File: src/rtl/addsub_pkg.sv
// Shared constants and state encoding for the bit-serial adder-subtractor.
package addsub_pkg;

    localparam logic OP_ADD = 1'b0;
    localparam logic OP_SUB = 1'b1;

    typedef enum logic [1:0] {
        ST_IDLE = 2'd0,
        ST_RUN  = 2'd1,
        ST_DONE = 2'd2
    } state_t;

endpackage

File: src/rtl/serial_addsub_ctrl_if.sv
// Request/result bundle for serial_addsub_ctrl.
// Optional macro ADDSUB_ZERO_FLAG_EN adds the out_zero result flag.
interface serial_addsub_ctrl_if #(
    parameter int WIDTH = 4
);

    logic             in_start;
    logic             in_op;
    logic [WIDTH-1:0] in_a;
    logic [WIDTH-1:0] in_b;
    logic             out_busy;
    logic             out_done;
    logic [WIDTH-1:0] out_result;
    logic             out_co;
    logic             out_ovf;
`ifdef ADDSUB_ZERO_FLAG_EN
    logic             out_zero;

    modport master (
        output in_start, in_op, in_a, in_b,
        input  out_busy, out_done, out_result, out_co, out_ovf, out_zero
    );

    modport slave (
        input  in_start, in_op, in_a, in_b,
        output out_busy, out_done, out_result, out_co, out_ovf, out_zero
    );
`else
    modport master (
        output in_start, in_op, in_a, in_b,
        input  out_busy, out_done, out_result, out_co, out_ovf
    );

    modport slave (
        input  in_start, in_op, in_a, in_b,
        output out_busy, out_done, out_result, out_co, out_ovf
    );
`endif

endinterface

File: src/rtl/fa_bit.sv
// Combinational 1-bit full adder cell shared by the serial sequencer.
module fa_bit (
    input  logic a,
    input  logic b,
    input  logic ci,
    output logic s,
    output logic co
);

    // Sum and carry of a single bit position.
    always_comb begin
        s  = a ^ b ^ ci;
        co = (a & b) | (ci & (a ^ b));
    end

endmodule

File: src/rtl/serial_addsub_ctrl.sv
// Bit-serial WIDTH-bit add/subtract sequencer around one fa_bit cell, LSB first.
// Optional macro ADDSUB_ZERO_FLAG_EN adds the registered out_zero flag.
module serial_addsub_ctrl
    import addsub_pkg::*;
#(
    parameter int WIDTH = 4
) (
    input  logic                  clk,
    input  logic                  rst,
    serial_addsub_ctrl_if.slave   bus
);

    localparam int              CNT_W = $clog2(WIDTH);
    localparam logic [CNT_W-1:0] LAST = CNT_W'(WIDTH - 1);

    state_t           state_q, state_d;
    logic [WIDTH-1:0] a_q, a_d;
    logic [WIDTH-1:0] b_q, b_d;
    logic             carry_q, carry_d;
    logic [CNT_W-1:0] cnt_q, cnt_d;
    logic [WIDTH-1:0] result_q, result_d;
    logic             co_q, co_d;
    logic             ovf_q, ovf_d;
`ifdef ADDSUB_ZERO_FLAG_EN
    logic             zero_q, zero_d;
`endif

    logic fa_s;
    logic fa_co;

    fa_bit u_fa_bit (
        .a  (a_q[0]),
        .b  (b_q[0]),
        .ci (carry_q),
        .s  (fa_s),
        .co (fa_co)
    );

    // Next-state, operand shifting and result capture.
    always_comb begin
        state_d  = state_q;
        a_d      = a_q;
        b_d      = b_q;
        carry_d  = carry_q;
        cnt_d    = cnt_q;
        result_d = result_q;
        co_d     = co_q;
        ovf_d    = ovf_q;
`ifdef ADDSUB_ZERO_FLAG_EN
        zero_d   = zero_q;
`endif
        case (state_q)
            ST_IDLE: begin
                if (bus.in_start) begin
                    state_d = ST_RUN;
                    a_d     = bus.in_a;
                    b_d     = bus.in_b ^ {WIDTH{bus.in_op}};
                    // The operation is carried forward by the inverted B and
                    // the carry seed, so no separate op register is kept.
                    carry_d = (bus.in_op == OP_SUB);
                    cnt_d   = '0;
                end
            end
            ST_RUN: begin
                // A doubles as the result shadow: each sum bit enters at the
                // MSB as an A bit leaves at the LSB.
                a_d     = {fa_s, a_q[WIDTH-1:1]};
                b_d     = {1'b0, b_q[WIDTH-1:1]};
                carry_d = fa_co;
                cnt_d   = cnt_q + CNT_W'(1);
                if (cnt_q == LAST) begin
                    state_d  = ST_DONE;
                    cnt_d    = '0;
                    result_d = {fa_s, a_q[WIDTH-1:1]};
                    co_d     = fa_co;
                    ovf_d    = carry_q ^ fa_co;
`ifdef ADDSUB_ZERO_FLAG_EN
                    zero_d   = ({fa_s, a_q[WIDTH-1:1]} == '0);
`endif
                end
            end
            ST_DONE: begin
                state_d = ST_IDLE;
            end
            default: begin
                state_d = ST_IDLE;
            end
        endcase
    end

    // State and datapath registers with synchronous reset.
    always_ff @(posedge clk) begin
        if (rst) begin
            state_q  <= ST_IDLE;
            a_q      <= '0;
            b_q      <= '0;
            carry_q  <= 1'b0;
            cnt_q    <= '0;
            result_q <= '0;
            co_q     <= 1'b0;
            ovf_q    <= 1'b0;
`ifdef ADDSUB_ZERO_FLAG_EN
            zero_q   <= 1'b0;
`endif
        end else begin
            state_q  <= state_d;
            a_q      <= a_d;
            b_q      <= b_d;
            carry_q  <= carry_d;
            cnt_q    <= cnt_d;
            result_q <= result_d;
            co_q     <= co_d;
            ovf_q    <= ovf_d;
`ifdef ADDSUB_ZERO_FLAG_EN
            zero_q   <= zero_d;
`endif
        end
    end

    // Status decode and registered result outputs.
    always_comb begin
        bus.out_busy   = (state_q == ST_RUN) || (state_q == ST_DONE);
        bus.out_done   = (state_q == ST_DONE);
        bus.out_result = result_q;
        bus.out_co     = co_q;
        bus.out_ovf    = ovf_q;
`ifdef ADDSUB_ZERO_FLAG_EN
        bus.out_zero   = zero_q;
`endif
    end

endmodule

File: src/flat_wrapper.sv
// flat-port wrapper written by rule: the top's interface ports become plain ports
module serial_addsub_ctrl_flat import addsub_pkg::*;
#(
    parameter int WIDTH = 4
)
  (clk, rst, bus_in_start, bus_in_op, bus_in_a, bus_in_b, bus_out_busy, bus_out_done, bus_out_result, bus_out_co, bus_out_ovf);
  serial_addsub_ctrl_if #(.WIDTH(WIDTH)) bus_i ();
  input  logic clk;
  input  logic rst;
  input wire logic [$bits(bus_i.in_start)-1:0] bus_in_start;
  input wire logic [$bits(bus_i.in_op)-1:0] bus_in_op;
  input wire logic [$bits(bus_i.in_a)-1:0] bus_in_a;
  input wire logic [$bits(bus_i.in_b)-1:0] bus_in_b;
  output wire logic [$bits(bus_i.out_busy)-1:0] bus_out_busy;
  output wire logic [$bits(bus_i.out_done)-1:0] bus_out_done;
  output wire logic [$bits(bus_i.out_result)-1:0] bus_out_result;
  output wire logic [$bits(bus_i.out_co)-1:0] bus_out_co;
  output wire logic [$bits(bus_i.out_ovf)-1:0] bus_out_ovf;
  assign bus_i.in_start = bus_in_start;
  assign bus_i.in_op = bus_in_op;
  assign bus_i.in_a = bus_in_a;
  assign bus_i.in_b = bus_in_b;
  assign bus_out_busy = bus_i.out_busy;
  assign bus_out_done = bus_i.out_done;
  assign bus_out_result = bus_i.out_result;
  assign bus_out_co = bus_i.out_co;
  assign bus_out_ovf = bus_i.out_ovf;
  serial_addsub_ctrl #(.WIDTH(WIDTH)) u_core (.clk(clk), .rst(rst), .bus(bus_i));
endmodule
File: config.mk
export PLATFORM = asap7
export DESIGN_NAME = serial_addsub_ctrl_flat
export DESIGN_NICKNAME = d
export VERILOG_FILES = /design/src/rtl/addsub_pkg.sv /design/src/rtl/serial_addsub_ctrl_if.sv /design/src/rtl/fa_bit.sv /design/src/rtl/serial_addsub_ctrl.sv /design/src/flat_wrapper.sv
export SDC_FILE = /design/constraint.sdc
export NUM_CORES = 1
export LEC_CHECK = 0
export BUFFER_PORTS_ARGS = -buffer_cell BUFx4_ASAP7_75t_R
export CELL_PAD_IN_SITES_DETAIL_PLACEMENT = 1
export CELL_PAD_IN_SITES_GLOBAL_PLACEMENT = 1
export CORE_MARGIN = 1
export CORE_UTILIZATION = 39
export CORNER = TC
export CTS_CLUSTER_DIAMETER = 8
export DETAILED_ROUTE_END_ITERATION = 10
export PLACE_DENSITY = 0.81
export SYNTH_ARGS = -nofsm -noshare
export SYNTH_HDL_FRONTEND = slang
export SYNTH_SLANG_ARGS = --single-unit
File: constraint.sdc
# times in ps, capacitances in fF
create_clock -name clk -period 180 [get_ports clk]
set_input_delay 9 -clock clk [delete_from_list [all_inputs] [get_ports clk]]
set_output_delay 9 -clock clk [all_outputs]
set_load 0.5 [all_outputs]
==> summary by stage <==
Min path
The startpoint of the most critical hold path is bus_in_a[3]. For hold timing, the worst endpoint is u_core.a_q[3]. The class of the most critical hold timing path is input pin to register.

The instance count along the most critical hold path is 4.

Clock network
The clock tree from TritonCTS is done. The cell sitting at the root of the clock tree is a BUFx2. In this run, CTS created clock tree buffers numbering 3. The clock latency of the later-clocked register in the worst-skew pair is 48 ps. After clock tree synthesis, the clock-pin slew on the worst setup and hold paths is 36 ps. The clock passes through at most 2 buffers. For this design, the sink count on the clock tree is 19. The number of levels the H-tree was split into is 1.

Placed design
OpenSTA, run right after detailed placement, puts the worst setup slack at -19.72 ps. The last weighted congestion value of the routability-driven placer is 0.4576. Counting tap cells, the placed design contains a total of 173 instances. The count of input and output buffers is 19. The placed instances occupy a cell area of 18.27 µm². The HPWL after detailed placement is 214.9 µm.

Drt
The violation count after the first detailed-route iteration is 13. The via total after detailed routing is 1066. Once detail routing completed, the nets flagged for antenna violations numbered 0. The number of design rule violations left after detail routing is 0. In the detailed route, the total length drawn on M4 is 14 µm. The average wire per standard cell is 1.526 µm. The M2 routed wirelength after detailed routing is 114 µm. The pre-antenna-repair detailed-routing pass consisted of 2 iterations. For this block, the routed nets add up to 290 µm of wire. The detailed router used layers up to and including M5. The via density per instance is 5.611. The M3 wirelength from detailed routing is 146 µm.

Critical path
The category of the worst setup path launch point is a register. The signal on the critical path passes through BUFx6f > BUFx6f > XOR2x2 > BUFx6f. The most common cell type on the critical path is BUFx6f.

STA classifies the critical path endpoint as an output port. The worst setup path is of the register to output port kind. The critical path arrival is 196 ps.

The delay of the slowest critical-path stage is 59 ps. The gate family responsible for the most delay along the worst path is flip-flops. At the worst endpoint, the required time is 171 ps. The terminus of the critical flop-to-flop path is u_core.bus.out_ovf.

Across all register-to-register paths, the minimum setup slack is -21 ps. The highest fanout seen on the critical path is 5. The worst register-to-register path begins at u_core.a_q[0].

The number of cells on the worst reg-to-reg path is 5. The cell with the largest stage delay on the worst path is DFFHQNx1. The critical path buffer and inverter count is 3.

The number of cells on the critical path is 4.

Finish
Summing all multi-input logic gate instances after layout gives 7.115 µm². The share of layout cells above drive strength 1 is 53.38%. The final standard cell count with taps included and fillers excluded is 190. The sequential cell area is 5.540 µm².

The count of fill cells added during filler insertion is 245. From synthesis to final layout, the design area changed by 44.03%. The final layout contains 162 nets. The number of antenna diodes in the final layout is 0. The final design instance area without fill is 20.03 µm².

Floorplan
Pin placement for this block handled 20 I/O pins. The initial core utilization is 41.30%. The total number of placement rows is 21. The standard cell core area is 33.68 µm².

The die boundary width is 7.972 µm. The die is 7.972 µm tall. The die covers 63.55 µm².

STA
The clock arrives with 4.805 ps of skew. Setup repair after global routing could not meet its margin everywhere. The worst path setup slack after routing is -25.36 ps. The hold violation count in the final report was 0. After layout, the worst path uses 114.1% of the clock period. Timing would allow up to 4869 MHz. The final critical delay including setup and external delays is 205.4 ps. The transition at the pin with the smallest max-transition slack is 56.48 ps.

In this run the tightest slew margin relative to its limit is 82.35%. The final count of pins violating max slew is 0. Setup violations remaining at the end of the flow were counted as 18.

Yosys
The synthesized design devotes to its leading area cell type 39.83% of total area. After Yosys synthesis, XOR and XNOR cells account for 6.918% of the synthesized area. The number of synthesized register bits is 19.

The mapped netlist covers 13.91 µm². Sorting the synthesized cells by area gives the leading types as DFFHQNx1 (40%), OAI22x1 (6.3%), AOI221x1 (5.9%). The adder and majority gate portion of the synthesized area is 1.468%. For this run, the number of Yosys warnings is 1.

The cell type with the largest total area after synthesis is DFFHQNx1. Summing the areas of all and, or, nand and nor instances in the mapped netlist gives 15.41% of the synthesized area. When the netlist entered floorplanning its net count stood at 113. The synthesized area per cell is 0.1391 µm². For this run, the register share of the synthesized area comes to 39.83%. The netlist uses 28 different library cells. The complex-gate fraction of the synthesized area is 26.42%. The number of instances in the synthesized netlist is 100. After synthesis, the largest family of logic cells by area is compound AO/OA/AOI/OAI gates.

Run status
The run finished, with violations left. The final reports fail on setup timing.

Global routing
The global-route usage over all layers is 6.276%. The maximum number of pins on one net before global-route repair is 12. The via count of the first global-routing pass is 1102. The global-route wire length before repair is 482 µm. Summed over all layers, the global routing overflow is 0.

Job
The total of max-cap violations is 0.

Power
IR analysis of the VDD net gives a maximum drop of 3.762 mV. The static leakage is 19.74 nW. The completed layout was analyzed and its total power is 0.2848 mW. The power per cell area is 14220 nW/µm².
[how the worst max path moves through the flow]
stage                      start        endpoint
2_1_floorplan     u_core.carry_q   u_core.a_q[3]
3_3_place_gp       u_core.b_q[0]  u_core.carry_q
3_5_place_dp       u_core.a_q[0]  u_core.carry_q
4_1_cts        u_core.state_q[1]    bus_out_busy
5_1_grt        u_core.state_q[1]    bus_out_busy
6_report       u_core.state_q[1]    bus_out_busy
[cells in the mapped netlist]
cell,count
DFFHQNx1,19
INVx1,17
OA21x2,7
NAND2x1,6
OAI22x1,6
XOR2x2,5
AND3x1,4
AOI221x1,4
AO21x1,3
NOR2x1,3
OR3x1,3
AND2x2,2
AND4x1,2
AO221x2,2
BUFx3,2
INVx5,2
OA211x2,2
AND2x4,1
AND4x2,1
AO21x2,1
AO32x1,1
AOI21x1,1
BUFx4f,1
BUFx6f,1
FAx1,1
OAI21x1,1
OR4x1,1
XNOR2x2,1
[sequential cells by signal (all words and copies together) (netlist names)]
name / count
u_core.a_q: 4
u_core.carry_q: 1
u_core.cnt_q: 2
u_core.bus.out_ovf: 1
u_core.bus.out_co: 1
u_core.bus.out_result: 4
u_core.b_q: 4
u_core.state_q: 2
[metal layers]
layer	up-vias	global-route usage (%)
M1	435	-
M2	577	12.97
M3	36	13.06
M4	18	1.776
M5	0	2.945
M6	0	0
M7	-	0
[kinds of logic (layout without fill, tap and decap cells)]
logic type	after synthesis	count (layout)
flip-flops	19	19
buffers and inverters	23	71
adder cells (fa/ha/maj)	1	1
AND/OR/NAND/NOR	23	23
AO/OA/AOI/OAI	28	28
XOR/XNOR	6	6
[cell type report]
cell class	count	share of cell area (%)
Timing Repair Buffer	48	23.80
Tap cell	42	6.114
Sequential cell	19	27.66
Multi-Input combinational cell	58	35.52
Clock buffer	4	2.111
Inverter	19	4.803
[through the flow]
stage	hold WS (ps)	setup TNS, ps	utilization (%)
after global placement	41.30	-152.3	54.24
after detailed placement	41.67	-213.6	54.24
after floorplan	22.91	-81.96	-
after global routing	8.920	-391.3	59.48
after CTS	0.08987	-276.4	58.74
final	8.750	-277.1	59.48
[worst min-delay path, cell delays in order]
cell and delay, ps:
BUFx2 15, BUFx4 24, NAND2x1 13, AOI221x1 14
[cells in the final DEF, fill, tap and decap left out, types with 4 or more instances in the layout]
master,instances
AOI221x1,4
OAI22x1,6
BUFx6f,7
OA21x2,7
DFFHQNx1,19
AND3x1,4
BUFx4,17
BUFx3,18
XOR2x2,5
NAND2x1,5
INVx1,16
BUFx2,9
[power breakdown]
group	switching [mW]	internal (mW)	total (mW)
Clock	0.0413	0.0405	0.0817
Combinational	0.0281	0.0387	0.0668
Sequential	0.00449	0.132	0.136
[repair_timing]
action | 4_1_cts | 5_1_grt
hold buffers | 5 | 1
endpoints found under the hold margin | 5 | 1
gates resized for setup | 11 | 0
endpoints found under the setup margin | 19 | 19
setup buffers | 5 | 2
pin swaps | 11 | 5
Note: power is estimated with default switching activity, not from simulation.
